**src/rtl/stream_pkg.sv**
```systemverilog
`default_nettype none
// ============================================================================
// Module   : stream_pkg
// Purpose  : Shared encodings for the stream multiplexer: packet-lock state
//            and arbitration mode constants.
// Revision : 1.0 - initial release
// ============================================================================
package stream_pkg;

  // Packet-lock state: IDLE arbitrates freely, LOCKED pins the grant to one
  // channel until that channel delivers its last beat.
  typedef enum logic [0:0] {
    IDLE   = 1'b0,
    LOCKED = 1'b1
  } state_e;

  localparam int MODE_RR    = 0;
  localparam int MODE_FIXED = 1;

endpackage
`default_nettype wire

```
**src/rtl/rr_arbiter.sv**
```systemverilog
`default_nettype none
// ============================================================================
// Module   : rr_arbiter
// Purpose  : Combinational rotate-priority search. Returns the first request
//            found scanning ptr, ptr+1, ..., N-1, 0, ..., ptr-1.
// Revision : 1.0 - initial release
// ============================================================================
module rr_arbiter #(
  parameter int N  = 4,
  parameter int SW = $clog2(N)
) (
  input  logic [N-1:0]  req,
  input  logic [SW-1:0] ptr,
  output logic [N-1:0]  gnt_oh,
  output logic [SW-1:0] gnt_idx,
  output logic          any
);

  // Walk the channels starting at ptr; the first requester wins.
  always_comb begin
    int idx;
    idx     = 0;
    gnt_oh  = '0;
    gnt_idx = '0;
    any     = 1'b0;
    for (int k = 0; k < N; k++) begin
      idx = int'(ptr) + k;
      if (idx >= N) begin
        idx = idx - N;
      end
      if (!any && req[idx]) begin
        any         = 1'b1;
        gnt_idx     = SW'(idx);
        gnt_oh[idx] = 1'b1;
      end
    end
  end

endmodule
`default_nettype wire

```
**src/rtl/rr_stream_mux.sv**
```systemverilog
`default_nettype none
// ============================================================================
// Module   : rr_stream_mux
// Purpose  : N-channel registered stream multiplexer with valid/ready on
//            every port, round-robin or externally selected arbitration, and
//            packet locking on the last flag. One output register stage.
// Revision : 1.0 - initial release
// ============================================================================
module rr_stream_mux
  import stream_pkg::*;
#(
  parameter int N    = 4,
  parameter int W    = 8,
  parameter int MODE = 0,
  parameter int SW   = $clog2(N)
) (
  input  logic            clk,
  input  logic            rst,
  input  logic [SW-1:0]   sel,
  input  logic [N-1:0]    in_valid,
  input  logic [N-1:0]    in_last,
  input  logic [N*W-1:0]  in_data,
  output logic [N-1:0]    in_ready,
  output logic            out_valid,
  output logic [W-1:0]    out_data,
  output logic            out_last,
  output logic [SW-1:0]   out_chan,
  input  logic            out_ready
);

  state_e        state_q, state_d;
  logic [SW-1:0] lock_q, lock_d;
  logic [SW-1:0] ptr_q, ptr_d;
  logic          out_valid_q, out_valid_d;
  logic [W-1:0]  out_data_q, out_data_d;
  logic          out_last_q, out_last_d;
  logic [SW-1:0] out_chan_q, out_chan_d;

  logic          load_en;
  logic          xfer;
  logic          gnt_valid;
  logic [SW-1:0] gnt_idx;
  logic [N-1:0]  gnt_oh;
  logic          beat_last;
  logic [W-1:0]  beat_data;

  logic [N-1:0]  arb_oh;
  logic [SW-1:0] arb_idx;
  logic          arb_any;

  rr_arbiter #(
    .N  (N),
    .SW (SW)
  ) u_arb (
    .req     (in_valid),
    .ptr     (ptr_q),
    .gnt_oh  (arb_oh),
    .gnt_idx (arb_idx),
    .any     (arb_any)
  );

  // The output register may take a beat whenever it is empty or draining.
  assign load_en = !out_valid_q || out_ready;

  // Grant selection: a held packet owns the mux; otherwise sel or round-robin.
  always_comb begin
    gnt_valid = 1'b0;
    gnt_idx   = '0;
    gnt_oh    = '0;
    if (state_q == LOCKED) begin
      gnt_idx        = lock_q;
      gnt_valid      = in_valid[lock_q];
      gnt_oh[lock_q] = 1'b1;
    end else if (MODE == MODE_FIXED) begin
      // Out-of-range select values simply grant nobody.
      if (int'(sel) < N) begin
        gnt_idx     = sel;
        gnt_valid   = in_valid[sel];
        gnt_oh[sel] = 1'b1;
      end
    end else begin
      gnt_idx   = arb_idx;
      gnt_valid = arb_any;
      gnt_oh    = arb_oh;
    end
  end

  assign xfer      = load_en && gnt_valid;
  assign in_ready  = xfer ? (gnt_oh & in_valid) : '0;
  assign beat_data = in_data[int'(gnt_idx)*W +: W];
  assign beat_last = in_last[gnt_idx];

  // Next-state: packet lock, round-robin pointer and output register loading.
  always_comb begin
    state_d     = state_q;
    lock_d      = lock_q;
    ptr_d       = ptr_q;
    out_valid_d = out_valid_q;
    out_data_d  = out_data_q;
    out_last_d  = out_last_q;
    out_chan_d  = out_chan_q;

    if (xfer) begin
      if (state_q == IDLE && !beat_last) begin
        state_d = LOCKED;
        lock_d  = gnt_idx;
      end else if (state_q == LOCKED && beat_last) begin
        state_d = IDLE;
      end
      // The pointer only advances at packet boundaries so a packet's
      // successor is the channel after its source.
      if (beat_last) begin
        ptr_d = (int'(gnt_idx) == N - 1) ? '0 : gnt_idx + SW'(1);
      end
    end

    if (load_en) begin
      out_valid_d = xfer;
      // Data fields keep their last value when nothing new is loaded.
      if (xfer) begin
        out_data_d = beat_data;
        out_last_d = beat_last;
        out_chan_d = gnt_idx;
      end
    end
  end

  // State and output registers with synchronous reset.
  always_ff @(posedge clk) begin
    if (rst) begin
      state_q     <= IDLE;
      lock_q      <= '0;
      ptr_q       <= '0;
      out_valid_q <= 1'b0;
      out_data_q  <= '0;
      out_last_q  <= 1'b0;
      out_chan_q  <= '0;
    end else begin
      state_q     <= state_d;
      lock_q      <= lock_d;
      ptr_q       <= ptr_d;
      out_valid_q <= out_valid_d;
      out_data_q  <= out_data_d;
      out_last_q  <= out_last_d;
      out_chan_q  <= out_chan_d;
    end
  end

  assign out_valid = out_valid_q;
  assign out_data  = out_data_q;
  assign out_last  = out_last_q;
  assign out_chan  = out_chan_q;

endmodule
`default_nettype wire

```
**config.mk**
```make
export PLATFORM = asap7
export DESIGN_NAME = rr_stream_mux
export DESIGN_NICKNAME = d
export VERILOG_FILES = /design/src/rtl/stream_pkg.sv /design/src/rtl/rr_arbiter.sv /design/src/rtl/rr_stream_mux.sv
export SDC_FILE = /design/constraint.sdc
export NUM_CORES = 1
export LEC_CHECK = 0
export BUFFER_PORTS_ARGS = -buffer_cell BUFx4_ASAP7_75t_R
export CORE_MARGIN = 3
export CORE_UTILIZATION = 30
export CORNER = TC
export CTS_CLUSTER_SIZE = 24
export DETAILED_ROUTE_END_ITERATION = 10
export SYNTH_ARGS = -nofsm -noshare
export SYNTH_HDL_FRONTEND = slang
export SYNTH_SLANG_ARGS = --single-unit
export TNS_END_PERCENT = 20
```
**constraint.sdc**
```tcl
# times in ps, capacitances in fF
create_clock -name clk -period 476 [get_ports clk]
set_input_delay 71.4 -clock clk [delete_from_list [all_inputs] [get_ports clk]]
set_output_delay 71.4 -clock clk [all_outputs]
set_load 10 [all_outputs]
```
* Yosys cells after proc, flatten, opt, wreduce, memory -nomap -nowiden
Cells that the tools add are included.
** Word-level totals
- Flip-flop bits (word level) :: 17
- Bits of input ports :: 45
- Output and inout bits :: 16
- Word-level logic and storage cells :: 108
** Cells by class
- Add/subtract/negate cells :: 8
- Order comparisons :: 15
- Equality and inequality tests :: 1
- Shift operators :: 1
- Mux-type cells :: 49
- Bitwise operators :: 5
- Reduce and logical (&&, ||, !) cells :: 22
** Operator list (count)
- 32-bit by 1-bit >= comparator with 1-bit output, second input constant :: 4
- 32-bit by 4-bit less-than comparator with 1-bit output, second input constant :: 4
- 32-bit two-way mux :: 4
- 32-bit by 4-bit >= comparator with 1-bit output, second input constant :: 3
- 32-bit by 4-bit subtractor with 32-bit output, second input constant :: 3
- 32-bit by 6-bit indexed part select with 8-bit output :: 1
- 4-bit two-way mux :: 6
- 1-bit two-way mux :: 22
- 1-bit binary-select mux with 2-bit select :: 6
- 2-bit two-way mux :: 6
- 4-bit OR :: 3
- 1-bit logical AND :: 11
- 1-bit demux with 2-bit select :: 5
- 2-bit AND reduction :: 4
- 2-bit by 2-bit adder with 3-bit output, second input constant :: 2
- 2-bit by 3-bit less-than comparator with 1-bit output, second input constant :: 2
- 1-bit logical NOT :: 5
- 4-bit AND :: 1
- 2-bit by 3-bit subtractor with 4-bit output, second input constant :: 1
- 2-bit by 1-bit adder with 3-bit output, second input constant :: 1
- 2-bit by 3-bit >= comparator with 1-bit output, second input constant :: 1
- 2-bit by 1-bit adder with 2-bit output, second input constant :: 1
- 2-bit by 1-bit equality test with 1-bit output, second input constant :: 1
- 2-bit by 1-bit >= comparator with 1-bit output, second input constant :: 1
- other kinds (3) :: 3

* Longest topological paths before layout
Gate-level depths: netlist of the first run.
- Word-level depth :: 22
- Mapped depth :: 10
- Gate-level depth less buffers :: 7

* Cells and area by module
Synthesis of the first run repeated with hierarchy kept, for this count alone.
** Second synthesis, totals
- Cells, all modules :: 192
- Area, all modules :: 21.608 um^2
** Modules (own cells, without submodules)
- rr_stream_mux :: instances 1, cells an instance 163, area an instance 18.371 um^2, sequential area each 4.957 um^2
- rr_arbiter :: instances 1, cells an instance 29, area an instance 3.237 um^2, sequential area each 0.000 um^2

* Worst setup path before layout of the first run
Ideal clock, no wire load.
- Kind :: input to output
- From :: input in_valid[2]
- To :: output in_ready[2]
- Arrival time :: 326.5 ps
- Required time :: 404.6 ps
- Setup slack :: 78.1 ps
- Stages :: 7
- Path buffers :: 1
- Path through :: BUFx3 -> INVx2 -> OA211x2 -> OA211x2 -> AOI221x1 -> AND2x2 -> AND3x1
** On the way
- Word-level cells in the longest chain between the ends :: 16
- Elaborated cells between the ends (all ways) :: 36
- Those cells by class :: 25 x mux; 4 x bitwise; 7 x reduce/logical
** RTL lines
- start, declared :: line rr_stream_mux.sv:20 : input logic [N-1:0] in_valid,
- 1-bit binary-select mux with 2-bit select :: line rr_arbiter.sv:31 : if (!any && req[idx]) begin
- 1-bit two-way mux (not written as such) (2 in series) :: line rr_arbiter.sv:31
- 1-bit two-way mux :: line rr_arbiter.sv:31
- 1-bit logical NOT :: line rr_arbiter.sv:31
- 1-bit logical AND :: line rr_arbiter.sv:31
- 1-bit two-way mux :: line rr_arbiter.sv:31
- 1-bit logical NOT :: line rr_arbiter.sv:31
- 1-bit logical AND :: line rr_arbiter.sv:31
- 1-bit two-way mux :: line rr_arbiter.sv:31
- 1-bit logical NOT :: line rr_arbiter.sv:31
- 1-bit logical AND :: line rr_arbiter.sv:31
- 4-bit two-way mux / 1-bit two-way mux (equally long branches) :: line rr_arbiter.sv:31
- 4-bit two-way mux / 1-bit two-way mux (equally long branches) :: line rr_stream_mux.sv:70 : if (state_q == LOCKED) begin
- 4-bit AND / 1-bit logical AND (equally long branches) :: line rr_stream_mux.sv:89, rr_stream_mux.sv:88
- 4-bit two-way mux * :: line rr_stream_mux.sv:89 : assign in_ready = xfer ? (gnt_oh & in_valid) : '0;
- end, declared :: line rr_stream_mux.sv:23 : output logic [N-1:0] in_ready,
Mark *: on every way between the ends. The rest lies on a longest branch, timed or not. The select of a mux whose other input is x is not followed.

* Final worst setup path of the first run
- From :: register ptr_q[0]
- To :: output in_ready[2]
** On the way
- Word-level cells in the longest chain between the ends :: 18
- Elaborated cells between the ends (all ways) :: 69
- Those cells by class :: 7 x add/sub; 12 x order compare; 35 x mux; 4 x bitwise; 11 x reduce/logical
** RTL lines
- start, declared :: line rr_stream_mux.sv:33 : logic [SW-1:0] ptr_q, ptr_d;
- start signal, assigned :: line rr_stream_mux.sv:141 : ptr_q <= ptr_d;
- parallel branches: the longest is 17 deep, another holds 32-bit by 4-bit subtractor with 32-bit output
- 4-bit two-way mux * :: line rr_stream_mux.sv:89
Mark *: on every way between the ends. The select of a mux whose other input is x is not followed.

==> summary.md, run 1 <==
| Metric | Value |
|---|---|
| Synth unique cells | 34 |
| Slowest stage delay, CP | 76 ps |
| Vias/cell | around 5.9 |
| IO Pins | between 60 and 70 |
| Fill cells | ~410 |
| Total gr overflow | 0 |
| Bufs on Longest Clock Path | 2 |
| Asr flop ratio synth | 0 |
| Nets | between 300 and 400 |
| Full die area | 223.5 um^2 |
| # Post-CTS Setup Buffers | 0 |
| Largest family of logic cells by synthesized area | compound AO/OA/AOI/OAI gates |
| I/O Buffers | between 50 and 60 |
| Die Wd | around 15 um |
| Synth Net Count | around 250 |
| Static leakage | around 28 nW |
| Highest routed layer | M5 |
| M2 wire length | roughly 230 um |
| Worst Skew | 3.982 ps |
| Sink Count | 17 |
| Avg Synthesized Cell Area | 0.1161 um^2 |
| Max-cap viol count | 0 |
| GPL Wtd Cong | between 0.5 and 0.6 |
| Adder-Cell Fraction of Synth Area | 0 |
| Clock Pin Slew Worst Setup and Hold Paths | around 33 ps |
| Least-Margin Pin Slew | around 100 ps |
| Row count | 32 |
| DP HPWL | 567.1 um |
| M4 wire length | approximately 63 um |
| Part of the cycle the worst path needs | 0.9557 |
| PwrDens | 17540 nW/um^2 |
| Mapped Area | approximately 24 um^2 |
| Unrepaired setup endpoints after global routing | no |
| Final Non-Filler Cells | ~330 |
| Slowest CP cell | DFFHQNx1 |
| # resized after CTS | 0 |
| Worst Path Arrival | ~380 ps |
| Slew Limit Fails | 0 |
| Mapped Cells | around 210 |
| Final Setup Violations | 0 |
| Achievable Freq | ~2200 MHz |
| CP startpoint kind | register |
| Global-route wire length before repair | about 1000 um |
| DRT Pass-1 Iters | 4 |
| Num CTS Buffers | 3 |
| H-tree depth | 1 |
| Diodes inserted | 0 |
| Worst VDD drop | approximately 0.0038 V |
| Most common cell after layout, fill and taps aside | BUFx4 |
| Fin crit period | 454.9 ps |
| Main synth FF type | DFFHQNx1 |
| Detailed-route DRC error count | 0 |
| DRT Wirelength | 662 um |
| CTS Hold Bufs | 0 |
| Routed Antenna Nets | 0 |
| Final Instance Area | between 30 and 40 um^2 |
| Initial core utilization | 0.3121 |
| Rel. slew slack | 0.6736 |
| Simple-Gate Fraction of Synth Area | 0.2627 |
| R2R Setup Slk | 106 ps |
| Area Overhead vs Synth | 32.16% |
| XOR/XNOR Fraction of Synth Area | 0.006675 |
| Tot GR Track Use | 0.03588 |
| Req. time, crit path | between 400 and 500 ps |
| Worst Hold Class | in -> reg |
| Post-synthesis compound-gate area fraction | 0.4163 |
| Synthesis Warnings | 1 |
| Worst hold margin | roughly 41 ps |
| Clock root buffer | BUFx2 |
| Share of cells above drive strength 1 | 0.6628 |
| Crit-path max FO | 10 |
| Placed cells | 321 |
| Vias | approximately 1900 |
| Final hold viol count | 0 |
| WL/cell | between 2 and 2.5 um |
| Final setup TNS | 0 ps |
| TritonCTS clock tree | built |
| Cell Area, Placed | between 30 and 40 um^2 |
| Vias in the first global route | 1886 |
| Crit path capture type | output pin |
| Most frequent cells in the layout | BUFx4 (58), AND2x2 (40), OA21x2 (29) |
| Sequential area share after synthesis | 0.2063 |
| Total power | between 500 and 600 uW |
| Critical path type | reg -> out |
| Crit-path cells | BUFx3 > OR5x1 > OA31x2 > OA21x2 > OA211x2 > AND2x2 > AND3x1 > BUFx4 |
| Largest net degree at the start of global routing | 18 |
| #FFs+latches synth | 17 |
| Clock latency on the worst-skew pair | about 46 ps |
| Core area | about 77 um^2 |
| Status | finished, final reports clean |
| Chip height | around 15 um |
| M3 routed wirelength | 263 um |
| Initial DRC count | 60 |
## critical path, delay by kind of cell, from the launching register on
family / cells / cell delay, ps
and+or+nand+nor: 3 / 102
DFF: 1 / 76
buffers and inverters: 2 / 74
AOI/OAI and AO/OA: 3 / 83
## cell type report
class	count	area [um^2]	share of cell area
multi-input combinational	148	16.48	0.5188
timing repair buffer	65	6.532	0.2057
sequential	17	4.957	0.1561
tap	64	1.866	0.05877
inverter	27	1.268	0.03994
clock buffer	4	0.6561	0.02066
## Yosys cell counts, types with 2 or more instances
cell type  instances  area (um^2)
AND2x2            40        3.499
AND3x1             6       0.5249
AND4x1             2       0.2041
AO211x2            2       0.4666
AO21x1             5       0.4374
AO221x1            3       0.4374
AOI211x1           2       0.3499
AOI21x1            3       0.3499
AOI22x1            2       0.2916
BUFx2              7       0.5103
BUFx3              5       0.4374
BUFx4f             2       0.2333
DFFHQNx1          17        4.957
INVx1             25        1.094
NAND2x1            9       0.7873
NOR2x1             2       0.1750
OA211x2           15        1.750
OA21x2            29        2.960
OA31x2             9        1.968
OAI21x1            3       0.3499
OR2x2              4       0.3499
OR3x1              2       0.1750
OR4x1              2       0.2041
## metrics by stage
| stage | setup WS (ps) | util |
|---|---|---|
| CTS | 16.93 | 0.4125 |
| global placement | 73.24 | 0.4040 |
| finish | 21.07 | 0.4125 |
| floorplan | 78.11 | - |
| global route | 4.768 | 0.4125 |
| detailed placement | 71.90 | 0.4040 |
## metal layers
layer  global-route usage  vias to the layer above
M1                      -                      827
M2                0.06914                      955
M3                0.05768                       93
M4                0.01792                       44
M5                0.03463                        0
M6                      0                        0
M7                      0                        -
## path summary, 6_finish.rpt
kind	startpoint	end	depth (start not counted)
worst max-delay path	ptr_q[0]$_SDFFE_PP0P_	in_ready[2]	8
worst min-delay path	rst	out_last$_SDFFE_PP0P_	2
worst max register to register	state_q$_SDFFE_PP0P_	state_q$_SDFFE_PP0P_	8
worst min register to register	out_chan[0]$_SDFFE_PP0P_	out_chan[0]$_SDFFE_PP0P_	1
## flip-flops by register name, indices dropped and copies added, names as in the netlist
name,cells
out_last,1
lock_q,2
out_data,8
state_q,1
out_chan,2
ptr_q,2
out_valid,1
## cells by family after synthesis
logic type                Yosys count
AOI/OAI and AO/OA                  77
xor gates and xnor gates            1
buffers and inverters              42
DFF                                17
and+or+nand+nor                    70
## where the power goes
part | internal [mW] | total, mW | switching (mW)
combinational | 0.194 | 0.421 | 0.227
sequential | 0.0798 | 0.0941 | 0.0143
clock | 0.0273 | 0.0419 | 0.0146
No activity file was read; power rests on OpenSTA's default activity.
==> inputs of run 2 (changes only) <==
==> constraint.sdc (replaced) <==
# times in ps, capacitances in fF
create_clock -name clk -period 450 [get_ports clk]
set_input_delay 67.5 -clock clk [delete_from_list [all_inputs] [get_ports clk]]
set_output_delay 67.5 -clock clk [all_outputs]
set_load 10 [all_outputs]
==> run 2 against run 1 <==
Core utilization unchanged; critical path depth unchanged; clock skew increased by 0.40 ps; clock power increased by 7.2%; wire length increased by 2.1%; hold slack got worse by 4.5 ps; power increased by 5.9%; global-route usage about the same; non-clock buffer count unchanged; first-iteration DRC count decreased by 32%; critical endpoint unchanged; largest cell class unchanged; largest power group unchanged.
==> summary.md, run 2 (same netlist as run 1, synthesis figures left out) <==
| Metric | Value |
|---|---|
| Fin crit period | between 400 and 500 ps |
| DP HPWL | 571.7 um (+0.81%) |
| Achievable Freq | between 2000 and 2500 MHz |
| DRT Wirelength | 676 um (+2.1%) |
| WL/cell | 2.080 um (+2.1%) |
| Core area | 76.98 um^2 (unchanged) |
| Largest net degree at the start of global routing | 17 (-1) |
| Largest delay share family, worst path | compound AO/OA/AOI/OAI gates |
| Critical path startpoint | ptr_q[0]$_SDFFE_PP0P_ |
| Clock root buffer | BUFx2 |
| GPL Wtd Cong | 0.5183 (+0.48%) |
| M2 wire length | 240 um (+3.0%) |
| Vias | 2048 (+6.7%) |
| Least-Margin Pin Slew | 103.8 ps (-0.6735 ps) |
| Bufs on Longest Clock Path | 2 (unchanged) |
| Diodes inserted | 0 (unchanged) |
| Final Setup Violations | 0 (unchanged) |
| Global-route wire length before repair | 1007 um (-0.79%) |
| R2R Setup Slk | 73 ps (-32 ps) |
| Sink Count | 17 (unchanged) |
| Unrepaired setup endpoints after global routing | no |
| I/O Buffers | 58 (unchanged) |
| Total power | 590.0 uW (+5.9%) |
| Status | finished, final reports clean |
| Slowest CP cell | DFFHQNx1 |
| Static leakage | 28.07 nW (unchanged) |
| Final hold viol count | 0 (unchanged) |
| # resized after CTS | 0 (unchanged) |
| Detailed-route DRC error count | 0 (unchanged) |
| Tot GR Track Use | 0.03558 (-0.0003008) |
| Clock Pin Slew Worst Setup and Hold Paths | 35 ps (+2 ps) |
| H-tree depth | 1 (unchanged) |
| Critical path type | reg -> out |
| Req. time, crit path | 383 ps (-22 ps) |
| Clock latency on the worst-skew pair | 47 ps (about the same) |
| Worst VDD drop | 0.003694 V (-2.9%) |
| Max-cap viol count | 0 (unchanged) |
| M4 wire length | 63 um (unchanged) |
| Num CTS Buffers | 3 (unchanged) |
| Routed Antenna Nets | 0 (unchanged) |
| CP startpoint kind | register |
| Crit path capture type | output pin |
| Die Wd | 14.95 um (unchanged) |
| Worst Path Arrival | 367 ps (-17 ps) |
| DRT Pass-1 Iters | 4 (unchanged) |
| Full die area | 223.5 um^2 (unchanged) |
| Slowest stage delay, CP | 77 ps (about the same) |
| # Post-CTS Setup Buffers | 0 (unchanged) |
| Rel. slew slack | 0.6757 (+0.002105) |
| Crit-path most repeated cell | OA211x2 |
| Nets | 307 (unchanged) |
| Highest routed layer | M5 |
| Vias in the first global route | 1847 (-2.1%) |
| Fill cells | 439 (+7.9%) |
| TritonCTS clock tree | built |
| Max reg flops | 8 (unchanged) |
| CTS Hold Bufs | 0 (unchanged) |
| Total gr overflow | 0 (unchanged) |
| Crit-path max FO | 10 (unchanged) |
| Crit path buffers/inverters | 2 (unchanged) |
| Worst Hold Class | in -> reg |
| Initial core utilization | 0.3121 (unchanged) |
| Vias/cell | 6.302 (+6.7%) |
| Part of the cycle the worst path needs | 0.9645 |
| Chip height | 14.95 um (unchanged) |
| Worst Skew | 4.385 ps (+0.4025 ps) |
| M3 routed wirelength | 285 um (+8.4%) |
| Hold Startpoint | rst |
| Crit-path cells | BUFx3 > NAND2x1 > OA211x2 > OAI21x1 > OA211x2 > AND2x2 > AND3x1 > BUFx4 |
| PwrDens | 18580 nW/um^2 (+5.9%) |
| Share of cells above drive strength 1 | 0.6628 (unchanged) |
| Most frequent cells in the layout | BUFx4 (58), AND2x2 (40), OA21x2 (29) |
| Most common cell after layout, fill and taps aside | BUFx4 |
| Slew Limit Fails | 0 (unchanged) |
| Area Overhead vs Synth | 32.16% (unchanged) |
| Initial DRC count | 41 (-32%) |
| IO Pins | 61 (unchanged) |
| Final setup TNS | 0 ps (unchanged) |
| Row count | 32 (unchanged) |
| R2R Path Start | state_q$_SDFFE_PP0P_ |
## run 2: cell counts in the layout (fill, tap and decap cells not counted)
Identical to the previous run, type by type.
## run 2: path summary, 6_finish.rpt
kind	to	depth (start not counted)
max	in_ready[2]	8
min	out_last$_SDFFE_PP0P_	2
max reg2reg	out_data[6]$_SDFFE_PP0P_	8
min reg2reg	out_chan[0]$_SDFFE_PP0P_	1
## run 2: worst reg2reg max path, stage by stage, from the launching register on
cell,delay [ps]
DFFHQNx1,97
INVx6,22
OR4x1,38
OA211x2,44
NOR3x1,43
BUFx3,45
AND2x2,28
OA21x2,23
OA31x2,26
## run 2: where the power goes
part	total [mW]	switching [mW]	internal, mW	leakage [nW]
Clock	0.0449	0.0160	0.0289	0.921
Sequential	0.101	0.0168	0.0844	3.86
Combinational	0.444	0.238	0.205	23.3
## run 2: layout make-up
class | instances | area (um^2) | area share
multi-input combinational | 148 | 16.48 | 0.5188
timing repair buffer | 65 | 6.532 | 0.2057
inverter | 27 | 1.268 | 0.03994
tap | 64 | 1.866 | 0.05877
clock buffer | 4 | 0.6561 | 0.02066
sequential | 17 | 4.957 | 0.1561
## run 2: layer usage
metal / up-vias / GRT usage
M7: - / 0
M6: 0 / 0
M5: 0 / 0.02968
M4: 42 / 0.01670
M3: 102 / 0.06229
M2: 1077 / 0.06763
M1: 827 / -
## run 2: metrics by stage
step	hold WS, ps	cells	worst slack (ps)	area, um^2	utilization
3_3_place_gp	58.91	321	52.52	31.10	0.4040
6_report	36.31	325	15.96	31.76	0.4125
2_1_floorplan	56.48	207	59.91	24.03	-
4_1_cts	35.76	325	12.76	31.76	0.4125
3_5_place_dp	59.40	321	50.77	31.10	0.4040
5_1_grt	35.57	325	2.123	31.76	0.4125
==> inputs of run 3 (changes only) <==
--- a/config.mk
+++ b/config.mk
@@ -9,6 +9,7 @@
 export CORE_MARGIN = 3
 export CORE_UTILIZATION = 30
 export CORNER = TC
+export CTS_BUF_LIST = BUFx4_ASAP7_75t_R BUFx8_ASAP7_75t_R BUFx16f_ASAP7_75t_R
 export CTS_CLUSTER_SIZE = 24
 export DETAILED_ROUTE_END_ITERATION = 10
 export SYNTH_ARGS = -nofsm -noshare
==> run 3 against run 2 <==
Global-route usage unchanged; worst setup slack got worse by 1.6 ps; sequential power about the same; design area about the same; register-to-register slack improved by 3 ps; combinational power about the same; sequential share of layout area about the same; first-iteration DRC count decreased by 12%; power decreased by 0.31%; clock-buffer cell count unchanged; largest cell class unchanged; highest routed layer unchanged.
==> summary.md, run 3 (same netlist as run 1, synthesis figures left out) <==
| Metric | Value |
|---|---|
| # Post-CTS Setup Buffers | 0 (unchanged) |
| Final setup TNS | 0 ps (unchanged) |
| Layout Utilization | 0.4121 (about the same) |
| Vias | 2049 (+0.049%) |
| Hold Startpoint | rst |
| Routed Antenna Nets | 0 (unchanged) |
| Clock root buffer | BUFx4 |
| Nets | 307 (unchanged) |
| M3 routed wirelength | 286 um (+0.35%) |
| Slew Limit Fails | 0 (unchanged) |
| CTS Hold Bufs | 0 (unchanged) |
| Slowest CP cell | DFFHQNx1 |
| Clock Pin Slew Worst Setup and Hold Paths | 22 ps (-13 ps) |
| Largest net degree at the start of global routing | 17 (unchanged) |
| Least-Margin Pin Slew | 104.0 ps (+0.1819 ps) |
| Crit-path most repeated cell | OA211x2 |
| Crit-path max FO | 10 (unchanged) |
| DP HPWL | 571.7 um (unchanged) |
| Fin crit period | 435.6 ps (+1.577 ps) |
| Bufs on Longest Clock Path | 2 (unchanged) |
| Worst Hold Class | in -> reg |
| M2 wire length | 240 um (unchanged) |
| Initial core utilization | 0.3121 (unchanged) |
| Worst VDD drop | 0.003713 V (+0.50%) |
| Status | finished, final reports clean |
| End of the worst register-to-register path | out_data[6]$_SDFFE_PP0P_ |
| Part of the cycle the worst path needs | 0.9680 (+0.003504) |
| CP startpoint kind | register |
| Hold depth | 2 (unchanged) |
| Max-cap viol count | 0 (unchanged) |
| GPL Wtd Cong | 0.5183 (unchanged) |
| Unrepaired setup endpoints after global routing | no |
| Initial DRC count | 36 (-12%) |
| Tot GR Track Use | 0.03558 (unchanged) |
| Clock latency on the worst-skew pair | 52 ps (+5 ps) |
| Sink Count | 17 (unchanged) |
| M4 wire length | 63 um (unchanged) |
| R2R Setup Slk | 76 ps (+3 ps) |
| Vias in the first global route | 1849 (+0.11%) |
| WL/cell | 2.080 um (unchanged) |
| Crit path capture type | output pin |
| Most common cell after layout, fill and taps aside | BUFx4 |
| TritonCTS clock tree | built |
| Worst Skew | 2.965 ps (-1.420 ps) |
| Global-route wire length before repair | 1007 um (unchanged) |
| I/O Buffers | 58 (unchanged) |
| Final Setup Violations | 0 (unchanged) |
| Row count | 32 (unchanged) |
| Final hold viol count | 0 (unchanged) |
| Static leakage | 28.02 nW (-0.18%) |
| Num CTS Buffers | 3 (unchanged) |
| Share of cells above drive strength 1 | 0.6628 (unchanged) |
| DRT Pass-1 Iters | 4 (unchanged) |
| Rel. slew slack | 0.6751 (about the same) |
| Detailed-route DRC error count | 0 (unchanged) |
| Area Overhead vs Synth | 32.04% (about the same) |
| Core area | 76.98 um^2 (unchanged) |
| Achievable Freq | 2296 MHz (-0.36%) |
| Slowest stage delay, CP | 74 ps (-3 ps) |
| Total gr overflow | 0 (unchanged) |
| H-tree depth | 1 (unchanged) |
| WHS Endpoint | out_last$_SDFFE_PP0P_ |
| Most frequent cells in the layout | BUFx4 (61), AND2x2 (40), OA21x2 (29) |
| Fill cells | 440 (+0.23%) |
| Req. time, crit path | 383 ps (about the same) |
| IO Pins | 61 (unchanged) |
| DRT Wirelength | 676 um (unchanged) |
| R2R Path Start | state_q$_SDFFE_PP0P_ |
| Chip height | 14.95 um (unchanged) |
| Critical path type | reg -> out |
| Max reg flops | 8 (unchanged) |
| Worst Path Arrival | 368 ps (+2 ps) |
| Crit-path cells | BUFx3 > NAND2x1 > OA211x2 > OAI21x1 > OA211x2 > AND2x2 > AND3x1 > BUFx4 |
| Full die area | 223.5 um^2 (unchanged) |
| # resized after CTS | 0 (unchanged) |
| Vias/cell | 6.305 (about the same) |
| Die Wd | 14.95 um (unchanged) |
| Placed cells | 321 (unchanged) |
| PwrDens | 18540 nW/um^2 (-0.22%) |
| R2R cell count | 8 (unchanged) |
| Diodes inserted | 0 (unchanged) |
| Final Non-Filler Cells | 325 (unchanged) |
[run 3: changes by cell type in the layout (fill, tap and decap cells not counted)]
cell	before	now
BUFx2	3	0
BUFx4	58	61
BUFx16f	0	1
BUFx24	1	0
[run 3: per-stage QoR]
stage | hold slack, ps | total power, mW | setup WS [ps] | area (um^2)
after floorplan | 56.48 | 0.4784 | 59.91 | 24.03
after global placement | 58.91 | 0.5509 | 52.52 | 31.10
after detailed placement | 59.40 | 0.5522 | 50.77 | 31.10
after CTS | 33.93 | 0.5939 | 11.98 | 31.73
after global routing | 34.09 | 0.6130 | 1.773 | 31.73
final | 34.63 | 0.5881 | 14.38 | 31.73
[run 3: worst max path at each step]
stage	cells after the start	start	to	slack, ps
floorplan	7	in_valid[2]	in_ready[2]	60
global route	7	ptr_q[1]$_SDFFE_PP0P_	in_ready[2]	2
finish	8	ptr_q[0]$_SDFFE_PP0P_	in_ready[2]	14
CTS	8	ptr_q[0]$_SDFFE_PP0P_	in_ready[2]	12
detailed placement	8	in_valid[3]	in_ready[2]	51
global placement	8	in_valid[3]	in_ready[2]	53
[run 3: layer usage]
metal	share of wire	vias to the layer above	GRT usage
M4	0.093	40	0.01670
M6	0	0	0
M2	0.36	1084	0.06763
M7	0	-	0
M3	0.42	98	0.06229
M1	-	827	-
M5	0.13	0	0.02968
[run 3: area by class of cell]
type                    count  area, um^2  area share
repair buffers             65       6.532      0.2059
flip-flops and latches     17       4.957      0.1562
well taps                  64       1.866     0.05882
clock buffers               4      0.6269     0.01976
multi-input cells         148       16.48      0.5193
inverters                  27       1.268     0.03998
[run 3: where the power goes]
group / leakage [nW] / switching [mW] / total, mW / internal, mW
clock network: 0.870 / 0.0159 / 0.0429 / 0.0271
logic: 23.3 / 0.238 / 0.444 / 0.205
registers: 3.86 / 0.0168 / 0.101 / 0.0846
total: 28.0 / 0.271 / 0.588 / 0.317
[run 3: worst max-delay path, delay by kind of cell (launching register included)]
family / cells / cell delay [ps]
AOI/OAI and AO/OA: 3 / 89
and+or+nand+nor: 3 / 76
buffers and inverters: 2 / 73
DFF: 1 / 74
